`src/rtl/toggle_monitor.sv`:
```
// toggle_monitor
// Watches a signal that is supposed to toggle every EXP_HALF clock cycles,
// measures every half-period and reports lock, per-edge errors and stalls.
//
// Ports:
//   clock        system clock, rising-edge active
//   reset        synchronous active-high reset
//   sig_in       monitored toggling signal (asynchronous to clock)
//   half_period  last measured half-period in clock cycles
//   period_valid one-cycle pulse when half_period updates
//   locked       high while the signal stays within tolerance
//   err          one-cycle pulse on an out-of-tolerance edge or a stall
//   err_count    saturating count of err pulses
//   stalled      high from a stall until the next detected edge
module toggle_monitor #(
    parameter int CNT_W    = 16,
    parameter int EXP_HALF = 10,
    parameter int TOL      = 1,
    parameter int LOCK_CNT = 4,
    parameter int TIMEOUT  = 32
) (
    input  logic             clock,
    input  logic             reset,
    input  logic             sig_in,
    output logic [CNT_W-1:0] half_period,
    output logic             period_valid,
    output logic             locked,
    output logic             err,
    output logic [7:0]       err_count,
    output logic             stalled
);

    localparam int GOOD_W = $clog2(LOCK_CNT + 1);

    localparam logic [CNT_W-1:0]  EXP_C     = CNT_W'(EXP_HALF);
    localparam logic [CNT_W-1:0]  TOL_C     = CNT_W'(TOL);
    localparam logic [CNT_W-1:0]  TIMEOUT_C = CNT_W'(TIMEOUT);
    localparam logic [CNT_W-1:0]  CNT_MAX   = '1;
    localparam logic [GOOD_W-1:0] LOCK_C    = GOOD_W'(LOCK_CNT);

    typedef enum logic [1:0] {
        IDLE    = 2'd0,
        MEASURE = 2'd1,
        LOCKED  = 2'd2
    } state_t;

    state_t            state_reg;
    logic              s1_reg, s2_reg, s3_reg;
    logic [CNT_W-1:0]  cnt_reg;
    logic [GOOD_W-1:0] good_cnt_reg;
    logic [CNT_W-1:0]  half_period_reg;
    logic              period_valid_reg;
    logic              locked_reg;
    logic              err_reg;
    logic [7:0]        err_count_reg;
    logic              stalled_reg;

    logic              edge_evt;
    logic [CNT_W-1:0]  dev;
    logic              in_tol;
    logic              timeout_hit;
    logic              err_next;

    // Both polarities of the synchronized signal count as an edge.
    assign edge_evt = s2_reg ^ s3_reg;

    always_comb begin
        // Absolute deviation computed without wrap-around.
        dev         = (cnt_reg >= EXP_C) ? (cnt_reg - EXP_C) : (EXP_C - cnt_reg);
        in_tol      = (dev <= TOL_C);
        timeout_hit = (cnt_reg == TIMEOUT_C);
        err_next    = 1'b0;
        if (state_reg != IDLE) begin
            // An edge always takes priority over a coinciding timeout.
            err_next = edge_evt ? !in_tol : timeout_hit;
        end
    end

    always_ff @(posedge clock) begin
        if (reset) begin
            state_reg        <= IDLE;
            s1_reg           <= 1'b0;
            s2_reg           <= 1'b0;
            s3_reg           <= 1'b0;
            cnt_reg          <= '0;
            good_cnt_reg     <= '0;
            half_period_reg  <= '0;
            period_valid_reg <= 1'b0;
            locked_reg       <= 1'b0;
            err_reg          <= 1'b0;
            err_count_reg    <= 8'd0;
            stalled_reg      <= 1'b0;
        end else begin
            s1_reg <= sig_in;
            s2_reg <= s1_reg;
            s3_reg <= s2_reg;

            if (edge_evt) begin
                cnt_reg <= {{(CNT_W-1){1'b0}}, 1'b1};
            end else if (cnt_reg != CNT_MAX) begin
                cnt_reg <= cnt_reg + 1'b1;
            end

            period_valid_reg <= 1'b0;
            err_reg          <= err_next;
            if (err_next && (err_count_reg != 8'hFF)) begin
                err_count_reg <= err_count_reg + 8'd1;
            end

            if (edge_evt) begin
                stalled_reg <= 1'b0;
            end

            case (state_reg)
                IDLE: begin
                    // First edge only starts the measurement window.
                    if (edge_evt) begin
                        state_reg <= MEASURE;
                    end
                end
                MEASURE: begin
                    if (edge_evt) begin
                        half_period_reg  <= cnt_reg;
                        period_valid_reg <= 1'b1;
                        if (in_tol) begin
                            good_cnt_reg <= good_cnt_reg + 1'b1;
                            if ((good_cnt_reg + 1'b1) == LOCK_C) begin
                                state_reg  <= LOCKED;
                                locked_reg <= 1'b1;
                            end
                        end else begin
                            good_cnt_reg <= '0;
                        end
                    end else if (timeout_hit) begin
                        stalled_reg  <= 1'b1;
                        locked_reg   <= 1'b0;
                        good_cnt_reg <= '0;
                        state_reg    <= IDLE;
                    end
                end
                LOCKED: begin
                    if (edge_evt) begin
                        half_period_reg  <= cnt_reg;
                        period_valid_reg <= 1'b1;
                        if (!in_tol) begin
                            locked_reg   <= 1'b0;
                            good_cnt_reg <= '0;
                            state_reg    <= MEASURE;
                        end
                    end else if (timeout_hit) begin
                        stalled_reg  <= 1'b1;
                        locked_reg   <= 1'b0;
                        good_cnt_reg <= '0;
                        state_reg    <= IDLE;
                    end
                end
                default: begin
                    state_reg <= IDLE;
                end
            endcase
        end
    end

    assign half_period  = half_period_reg;
    assign period_valid = period_valid_reg;
    assign locked       = locked_reg;
    assign err          = err_reg;
    assign err_count    = err_count_reg;
    assign stalled      = stalled_reg;

endmodule

```
`config.mk`:
```
export PLATFORM = asap7
export DESIGN_NAME = toggle_monitor
export DESIGN_NICKNAME = d
export VERILOG_FILES = /design/src/rtl/toggle_monitor.sv
export SDC_FILE = /design/constraint.sdc
export NUM_CORES = 1
export LEC_CHECK = 0
export ABC_AREA = 1
export BUFFER_PORTS_ARGS = -buffer_cell BUFx2_ASAP7_75t_R
export CAP_MARGIN = 0
export CORE_UTILIZATION = 45
export CORNER = BC
export DETAILED_ROUTE_END_ITERATION = 12
export GPL_TIMING_DRIVEN = 0
export PLACE_DENSITY_LB_ADDON = 0.2
export SLEW_MARGIN = 40
export SYNTH_ARGS = -nofsm -noshare
export SYNTH_HDL_FRONTEND = slang
export SYNTH_SLANG_ARGS = --single-unit
```
`constraint.sdc`:
```
# times in ps, capacitances in fF
create_clock -name clock -period 330 [get_ports clock]
set_clock_uncertainty 10 [all_clocks]
set_input_delay 33 -clock clock [delete_from_list [all_inputs] [get_ports clock]]
set_output_delay 33 -clock clock [all_outputs]
set_load 2 [all_outputs]
```
Yosys cells after proc, flatten, opt, wreduce, memory -nomap -nowiden
Cells that the tools add are included.

operators by class
  add/subtract/negate cells = 5
  $lt $le $gt $ge = 2
  equality and inequality tests = 10
  mux-type cells = 31
  bitwise operators = 2
  reduce and logical (&&, ||, !) cells = 13

operators with widths
  cell                                                                                  number
  16-bit by 1-bit adder with 16-bit output, second input constant                       1
  16-bit by 6-bit equality test with 1-bit output, second input constant                1
  16-bit by 4-bit greater-or-equal comparator with 1-bit output, second input constant  1
  16-bit by 1-bit <= comparator with 1-bit output, second input constant                1
  16-bit 2-to-1 mux                                                                     1
  16-bit inequality test, second input constant                                         1
  16-bit by 4-bit subtractor with 16-bit output, second input constant                  1
  4-bit by 16-bit subtractor with 16-bit output, first input constant                   1
  1-bit 2-to-1 mux                                                                      15
  3-bit 2-to-1 mux                                                                      5
  2-bit 2-to-1 mux                                                                      7
  3-bit inequality test, second input constant                                          3
  8-bit by 1-bit adder with 8-bit output, second input constant                         1
  8-bit inequality test, second input constant                                          1
  4-bit AND reduction                                                                   2
  2-bit case mux with 3 select lines                                                    1
  3-bit case mux with 2 select lines                                                    1
  2-bit nonzero test                                                                    3
  2-bit OR reduction                                                                    3
  2-bit AND reduction                                                                   2
  3-bit by 1-bit adder with 3-bit output, second input constant                         1
  3-bit equality test, second input constant                                            1
  2-bit by 1-bit equality test with 1-bit output, second input constant                 1
  2-bit equality test, second input constant                                            1
  other kinds (7)                                                                       7

storage, ports and cells
  register bits after elaboration = 52
  bits of input ports = 3
  logic and storage cells = 76

Depth between registers and ports, before layout
Gate-level depths: netlist of run 1.

  depth after elaboration = 7
  depth in mapped cells = 15

Worst setup path after synthesis of run 1
Ideal clock, no wire load.

  path type = register to register
  start point = register cnt_reg[4]
  end point = register err_count_reg[4] (netlist: err_count[4])
  library setup time = 10.0 ps
  arrival time = 245.4 ps
  data required time = 310.0 ps
  setup slack = 64.7 ps
  cell stages (with the launch flop) = 15
  cell sequence = DFFHQNx1 NAND2x1 NOR2x1 NAND2x2 NOR2x2 INVx4 AOI21x1 INVx2 AOI21x1 NAND3x2 AND3x1 BUFx6f INVx3 OAI21x1 NOR2x2

on the way
  longest elaborated chain between the ends = 7
  elaborated cells on any way between the ends = 10
  classes of those cells = add/sub: 2; order compare: 2; eq/ne: 1; mux: 3; reduce/logical: 2

RTL lines
  element                                                                RTL line  RTL
  from (decl)                                                            49        logic [CNT_W-1:0] cnt_reg;
  from (signal assigned)                                                 99        cnt_reg <= {{(CNT_W-1){1'b0}}, 1'b1};
  from (signal assigned)                                                 101       cnt_reg <= cnt_reg + 1'b1;
  4-bit by 16-bit subtractor with 16-bit output (tied with other cells)  69        dev = (cnt_reg >= EXP_C) ? (cnt_reg - EXP_C) : (EXP_C - cnt_reg);
  16-bit 2-to-1 mux                                                      69
  16-bit by 1-bit <= comparator with 1-bit output                        70        in_tol = (dev <= TOL_C);
  1-bit logical NOT                                                      75        err_next = edge_evt ? !in_tol : timeout_hit;
  1-bit 2-to-1 mux (*)                                                   75
  1-bit 2-to-1 mux (*)                                                   73        if (state_reg != IDLE) begin
  1-bit logical AND (*)                                                  106       if (err_next && (err_count_reg != 8'hFF)) begin
  to (signal assigned)                                                   107       err_count_reg <= err_count_reg + 8'd1;
  to (decl)                                                              55        logic [7:0] err_count_reg;

Every way passes the cells marked *; elsewhere a longest branch is shown, timed or not.
A chain may end at the register's enable or synchronous reset.

Worst setup path in the final report of run 1
  start point = register cnt_reg[5]
  end point = register err_count_reg[3] (netlist: err_count[3])

The elaborated chain is that of the path after synthesis.

==> metrics.yaml, run 1 <==
cells_and_area:
  drive_gt1_share_pct: 33.3
  nNetsFinal: 404
  multi_input_area_um2: 23.6
  area_growth_pct: 11.9
  fin_util_pct: 51.1
  diodes: 0
  seqCellArea_um2: 15.2
  nFillCells: 533
  design_area_um2: 48.6
synthesis:
  yosysMostFrequentCell: "INVx1"
  synth_cells: 361
  synth_ff_type: "DFFHQNx1"
  synthArstFlopShare_pct: 0
  yosys.area.top_type: "DFFHQNx1"
  ys_ff_latch: 52
  ys_types: 30
  netlist.area_leader.share_pct: 34.9
  ys_seq_area_share_pct: 34.9
  synth_area_per_cell_um2: 0.120
  synth_fp_nets: 364
  ys_warn_count: 1
  synth_area_leaders: "DFFHQNx1 (35%), OA21x2 (11%), NAND2x1 (8.7%)"
  syn_area_um2: 43.4
  synth_common_cells: "INVx1 (65), DFFHQNx1 (52), OA21x2 (46), NAND2x1 (43), NOR2x1 (31)"
worst_setup_path:
  crit_top_cell: "AOI21x1"
  slowest_stage: "DFFHQNx1"
  critPathKind: "flip-flop to flip-flop"
  cp.arrival_ps: 308
  r2r_slack_ps: 45
  cp-start-kind: "flip-flop"
  cp_data_required_time_ps: 352
  worstPathCellList: "NAND2x1, NOR2x1, NAND2x2, NOR2x2, INVx4, AOI21x1, INVx2, AOI21x1, NAND3x2, AND3x1, BUFx6f, NAND2x1, AOI21x1"
  critical_path.max_fanout: 8
  slowest_delay_ps: 57
  cp-end-kind: "flip-flop"
drt:
  routedWlPerCell_um: 1.55
  ant_nets: 0
  vias: 2815
  m2Wirelength_um: 339
  routed_wirelength_um: 737
  drc: 0
  dr.pass1.iters: 2
  wl_m4_um: 46
  first_iter_violations: 66
  wl_m3_um: 329
  viasPerCell: 5.94
cts:
  clock_latency_ps: 44
  cts_tree: "done"
  clk_pin_slew_ps: 36
  clock_sinks: 52
  clk_path_buf_depth: 2
  cts_buffers: 5
  h-tree-depth: 2
  ctsRootBufferMaster: "BUFx2"
place:
  placed_area_um2: 47.6
  numPortBuffers: 29
  gp_congestion: 0.520
  dp_hpwl_um: 584
sta:
  rsz0062_at_grt: "no"
  final-max-slew-violation-count: 0
  setup-violations-final: 0
  slew_headroom_pct: 83.9
  worst_pin_slew_ps: 51.6
  fin_setup_tns_ps: 0
  hold_viol_final: 0
  fin_crit_sh_pct: 86.5
  fmax_mhz: 3500
  whs_ps: 8.78
  period_needed_ps: 285
die:
  die_area_um2: 140
  row_count: 36
  die_x_um: 11.8
  ios: 31
  initial_core_util_pct: 45.7
  dieHeight_um: 11.8
  core_area_um2: 95.0
grt:
  track_usage_pct: 6.94
  overflow: 0
  grt_pass1_wl_um: 1240
  grt_pass1_vias: 2737
  grt_max_degree: 17
pwr:
  power_density_nw_per_um2: 8520
  leakage_uw: 0.0325
  peakVddDrop_v: 0.00246
job:
  cap_violations: 0
hold_path:
  min_path_type: "input pin to flip-flop"
outcome:
  status: "finished clean"
==> power breakdown <==
| part | internal, uW | switching (uW) |
|---|---|---|
| Clock | 32.9 | 81.5 |
| Sequential | 244 | 2.52 |
| Combinational | 23.1 | 29.2 |
==> worst paths after layout <==
| path | startpoint | endpoint | depth (start not counted) |
|---|---|---|---|
| max | cnt_reg[5]$_SDFFE_PP0P_ | err_count[3]$_SDFFE_PP0P_ | 13 |
| min | reset | good_cnt_reg[0]$_SDFFE_PP0P_ | 4 |
| max reg2reg | cnt_reg[5]$_SDFFE_PP0P_ | err_count[3]$_SDFFE_PP0P_ | 13 |
| min reg2reg | s1_reg$_SDFF_PP0_ | s2_reg$_SDFF_PP0_ | 1 |
==> final cells by class <==
type / count / area share, %
clock buffers: 6 / 0.991
clock inverters: 2 / 0.360
repair buffers: 33 / 4.95
multi-input cells: 225 / 48.7
plain buffers: 12 / 2.55
flip-flops and latches: 52 / 31.2
inverters: 72 / 6.88
well taps: 72 / 4.32
==> worst max-delay path: cells and delay by family (launching register included) <==
kind                   cells  cell delay [ps]
and+or+nand+nor            7              134
DFF                        1               57
buffers and inverters      3               34
AOI/OAI and AO/OA          3               34
==> what timing repair did <==
action,in CTS,in global routing
resized for setup,0,0
hold buffers,4,0
hold endpoints to repair,5,0
endpoints found under the setup margin,0,0
setup buffers,0,0
==> placed cells by master, fill, tap and decap left out, drive strengths merged <==
cell type / netlist / routed
AND2: 14 / 14
AND3: 9 / 9
AND4: 2 / 2
AND5: 1 / 1
AO21: 13 / 13
AO22: 1 / 1
AOI21: 20 / 20
AOI211: 3 / 3
AOI22: 1 / 1
BUF: 12 / 51
DFFHQN: 52 / 52
INV: 72 / 74
NAND2: 45 / 45
NAND3: 8 / 8
NOR2: 34 / 34
NOR3: 6 / 6
OA21: 46 / 46
OA211: 1 / 1
OAI21: 10 / 10
OR4: 5 / 5
XNOR2: 1 / 1
XOR2: 5 / 5
==> layer usage <==
| layer | part of all wire, % | track usage, % |
|---|---|---|
| M7 | 0 | 0 |
| M4 | 6.2 | 2.01 |
| M6 | 0 | 0 |
| M5 | 2.8 | 2.23 |
| M2 | 46 | 17.1 |
| M3 | 45 | 12.8 |
==> kinds of logic (layout without fill, tap and decap cells) <==
family	count (synthesis)	in the layout	share of synthesized area (%)
XOR/XNOR	6	6	2.22
flip-flops	52	52	34.9
AO/OA/AOI/OAI	95	95	23.6
buffers and inverters	84	125	10.6
AND/OR/NAND/NOR	124	124	28.7
==> through the flow <==
step                power, uW  worst slack [ps]  std cells
floorplan                 299              64.7        361
global placement          307              51.8        462
detailed placement        308              50.6        462
CTS                       417              46.7        474
global route              426              31.3        474
finish                    414              44.6        474
No activity file was read; power rests on OpenSTA's default activity.
==> run 2: changes to the inputs <==
--- a/config.mk
+++ b/config.mk
@@ -14,5 +14,4 @@
 export GPL_TIMING_DRIVEN = 0
 export PLACE_DENSITY_LB_ADDON = 0.2
-export SLEW_MARGIN = 40
 export SYNTH_ARGS = -nofsm -noshare
 export SYNTH_HDL_FRONTEND = slang
==> constraint.sdc (replaced) <==
# times in ps, capacitances in fF
create_clock -name clock -period 330 [get_ports clock]
set_clock_uncertainty 10 [all_clocks]
set_input_delay 66 -clock clock [delete_from_list [all_inputs] [get_ports clock]]
set_output_delay 66 -clock clock [all_outputs]
set_load 2 [all_outputs]
==> metrics.yaml, run 2 (synthesis gave the netlist of run 1 again) <==
outcome:
  status: "finished clean"
grt:
  grt_pass1_vias: 2720
  track_usage_pct: 6.88
  grt_max_degree: 17
  grt_pass1_wl_um: 1230
  overflow: 0
cells_and_area:
  multi_input_area_um2: 23.6
  seqCellArea_um2: 15.2
  diodes: 0
  nNetsFinal: 400
  final_common_cell: "INVx1"
  nFillCells: 530
  area_growth_pct: 11.2
  drive_gt1_share_pct: 32.7
  fin_util_pct: 50.8
  mostFrequentLayoutCells: "INVx1 (65), DFFHQNx1 (52), OA21x2 (46)"
drt:
  routed_wirelength_um: 732
  wl_m3_um: 327
  dr.pass1.iters: 2
  routedWlPerCell_um: 1.56
  vias: 2797
  ant_nets: 0
  drc: 0
  wl_m4_um: 46
  m2Wirelength_um: 337
  first_iter_violations: 66
  viasPerCell: 5.95
cts:
  ctsRootBufferMaster: "BUFx2"
  cts_buffers: 5
  clk_pin_slew_ps: 36
  clk_path_buf_depth: 2
  h-tree-depth: 2
  hold_buffers: 0
  clock_sinks: 52
  cts_tree: "done"
  cts_setup_buffers: 0
  cts_resized: 0
  clock_latency_ps: 44
pwr:
  power_density_nw_per_um2: 8550
  leakage_uw: 0.0323
  peakVddDrop_v: 0.00246
worst_setup_path:
  critPathKind: "flip-flop to flip-flop"
  crit_family: "simple AND/OR/NAND/NOR gates"
  worstPathCellList: "NAND2x1, NOR2x1, NAND2x2, NOR2x2, INVx4, AOI21x1, INVx2, AOI21x1, NAND3x2, AND3x1, BUFx6f, NAND2x1, AOI21x1"
  reg2reg_from: "cnt_reg[5]$_SDFFE_PP0P_"
  cp-end-kind: "flip-flop"
  slowest_stage: "DFFHQNx1"
  cp.buffers_inverters: 3
  slowest_delay_ps: 57
  cp-start-kind: "flip-flop"
  cp.arrival_ps: 308
  crit_path_start: "cnt_reg[5]$_SDFFE_PP0P_"
  crit_top_cell: "AOI21x1"
  critical_path.max_fanout: 8
  cp_data_required_time_ps: 353
sta:
  final-max-slew-violation-count: 0
  period_needed_ps: 285
  fin_setup_tns_ps: 0
  fmax_mhz: 3510
  rsz0062_at_grt: "no"
  hold_viol_final: 0
  setup-violations-final: 0
  fin_crit_sh_pct: 86.4
  worst_pin_slew_ps: 51.4
  slew_headroom_pct: 83.9
die:
  row_count: 36
  die_area_um2: 140
  die_x_um: 11.8
  ios: 31
  dieHeight_um: 11.8
  initial_core_util_pct: 45.7
  core_area_um2: 95.0
hold_path:
  min-delay-start: "sig_in"
  min_path_type: "input pin to flip-flop"
place:
  gp_congestion: 0.520
  numPortBuffers: 29
  dp_hpwl_um: 584
job:
  cap_violations: 0
-- run 2: cell count changes in the layout (fill, tap and decap cells not counted) --
cell	previous run	this run
BUFx2	45	41
-- run 2: path summary, 6_finish.rpt --
check,end,cells past startpoint,slack (ps)
setup / recovery,err_count[3]$_SDFFE_PP0P_,13,45
hold reg to reg,s2_reg$_SDFF_PP0_,1,25
setup reg to reg,err_count[3]$_SDFFE_PP0P_,13,45
hold / removal,s1_reg$_SDFF_PP0_,2,21
-- run 2: final cells by class --
class / instances / area share [%]
clock buffer: 6 / 0.997
buffer: 12 / 2.57
timing repair buffer: 29 / 4.38
clock inverter: 2 / 0.363
multi-input combinational: 225 / 49.0
inverter: 72 / 6.92
tap: 72 / 4.35
sequential: 52 / 31.4
-- run 2: stage by stage --
step	cell area, um2	worst slack (ps)	hold slack (ps)	std cells	power (uW)
floorplan	43.4	64.7	22.8	361	299
global placement	47.6	51.8	23.0	462	307
detailed placement	47.6	50.6	23.4	462	308
CTS	48.3	46.7	19.4	470	416
global route	48.3	31.3	17.5	470	425
finish	48.3	44.8	20.8	470	413
-- run 2: per-layer routing --
layer | part of all wire [%] | track usage, % | up-vias
M7 | 0 | 0 | -
M6 | 0 | 0 | 0
M5 | 2.7 | 2.17 | 0
M4 | 6.3 | 2.01 | 26
M3 | 45 | 12.6 | 86
M2 | 46 | 17.1 | 1475
M1 | - | - | 1210
-- run 2: where the power goes --
part,switching [uW],leakage (uW),internal [uW]
logic,28.9,0.0233,22.3
clock network,81.7,0.000435,32.9
registers,2.52,0.00855,244
==> run 3: changes to the inputs <==
- RECOVER_POWER: unset -> 100
==> metrics.yaml, run 3 (synthesis gave the netlist of run 1 again) <==
worst_setup_path:
  critPathKind: "flip-flop to flip-flop"
  worstPathCellList: "BUFx6f, AOI21x1, INVx4, NAND2x1, NOR2x1, INVx4, AOI21x1, INVx2, AOI21x1, NAND3x2, AND3x1, BUFx6f, NAND2x1, AOI21x1"
  r2r_slack_ps: 33
  cp-start-kind: "flip-flop"
  cp.arrival_ps: 320
  crit_top_cell: "AOI21x1"
  crit_family: "simple AND/OR/NAND/NOR gates"
  cp.buffers_inverters: 5
  critical_path.max_fanout: 8
  cp_data_required_time_ps: 353
  slowest_delay_ps: 43
  cp-end-kind: "flip-flop"
  slowest_stage: "DFFHQNx1"
sta:
  final-max-slew-violation-count: 0
  setup-violations-final: 0
  rsz0062_at_grt: "no"
  fin_setup_tns_ps: 0
  slew_headroom_pct: 84.1
  setup_slack_ps: 32.8
  worst_pin_slew_ps: 51.0
  fmax_mhz: 3370
  period_needed_ps: 297
  fin_crit_sh_pct: 90.0
  hold_viol_final: 0
drt:
  dr.pass1.iters: 3
  routed_wirelength_um: 733
  drc: 0
  m2Wirelength_um: 339
  viasPerCell: 5.91
  ant_nets: 0
  wl_m3_um: 327
  wl_m4_um: 45
  first_iter_violations: 57
  vias: 2778
  routedWlPerCell_um: 1.56
die:
  ios: 31
  die_area_um2: 140
  dieHeight_um: 11.8
  die_x_um: 11.8
  row_count: 36
  core_area_um2: 95.0
  initial_core_util_pct: 45.7
cells_and_area:
  fin_util_pct: 50.6
  design_area_um2: 48.0
  final_common_cell: "INVx1"
  drive_gt1_share_pct: 31.7
  stdcell_count: 470
  nNetsFinal: 400
  diodes: 0
  nFillCells: 533
  mostFrequentLayoutCells: "INVx1 (67), DFFHQNx1 (52), OA21x2 (46)"
  area_growth_pct: 10.7
cts:
  clock_latency_ps: 45
  hold_buffers: 0
  h-tree-depth: 2
  clock_sinks: 52
  clk_path_buf_depth: 2
  clk_pin_slew_ps: 36
  ctsRootBufferMaster: "BUFx2"
  cts_buffers: 5
  cts_setup_buffers: 0
  cts_resized: 0
  cts_tree: "done"
grt:
  grt_pass1_vias: 2720
  grt_pass1_wl_um: 1230
  overflow: 0
  grt_max_degree: 17
  track_usage_pct: 6.88
outcome:
  status: "finished clean"
place:
  numPortBuffers: 29
  dp_hpwl_um: 584
  gp_congestion: 0.520
  post-place-ws_ps: 50.6
  numPlacedInstances: 462
  placed_area_um2: 47.6
job:
  cap_violations: 0
hold_path:
  min_path_type: "input pin to flip-flop"
pwr:
  peakVddDrop_v: 0.00247
  power_density_nw_per_um2: 8590
  leakage_uw: 0.0320
[run 3: cell count changes in the layout (fill, tap and decap cells not counted)]
| cell | previous run | this run |
|---|---|---|
| BUFx2 | 41 | 42 |
| BUFx6f | 5 | 4 |
| INVx1 | 65 | 67 |
| INVx2 | 3 | 1 |
| NAND2x1 | 43 | 44 |
| NAND2x2 | 2 | 1 |
| NOR2x1 | 31 | 32 |
| NOR2x2 | 3 | 2 |
[run 3: routing by layer]
metal | up-vias | global-route usage, % | share of wire [%]
M6 | 0 | 0 | 0
M5 | 0 | 2.17 | 2.7
M3 | 83 | 12.6 | 45
M4 | 26 | 2.01 | 6.1
M2 | 1459 | 17.1 | 46
M7 | - | 0 | 0
M1 | 1210 | - | -
[run 3: area by class of cell]
cell class / instances / area (um2) / share of cell area (%)
clock buffers: 6 / 0.481 / 1.00
plain buffers: 12 / 1.17 / 2.43
multi-input cells: 225 / 23.5 / 49.0
clock inverters: 2 / 0.175 / 0.364
well taps: 72 / 2.10 / 4.37
repair buffers: 29 / 2.11 / 4.40
flip-flops and latches: 52 / 15.2 / 31.6
inverters: 72 / 3.31 / 6.89
[run 3: metrics by stage]
| stage | power [uW] | hold WS (ps) |
|---|---|---|
| final | 413 | 20.5 |
| after floorplan | 299 | 22.8 |
| after detailed placement | 308 | 23.4 |
| after CTS | 416 | 19.4 |
| after global placement | 307 | 23.0 |
| after global routing | 424 | 17.5 |
[run 3: worst paths after layout]
| check | startpoint | end | depth (start not counted) |
|---|---|---|---|
| setup / recovery | cnt_reg[3]$_SDFFE_PP0P_ | err_count[3]$_SDFFE_PP0P_ | 14 |
| hold / removal | sig_in | s1_reg$_SDFF_PP0_ | 2 |
| setup reg to reg | cnt_reg[3]$_SDFFE_PP0P_ | err_count[3]$_SDFFE_PP0P_ | 14 |
| hold reg to reg | s1_reg$_SDFF_PP0_ | s2_reg$_SDFF_PP0_ | 1 |
[run 3: where the power goes]
| part | switching (uW) | internal (uW) | leakage, uW |
|---|---|---|---|
| registers | 2.52 | 244 | 0.00855 |
| logic | 28.8 | 22.0 | 0.0230 |
| clock network | 82.1 | 32.9 | 0.000435 |
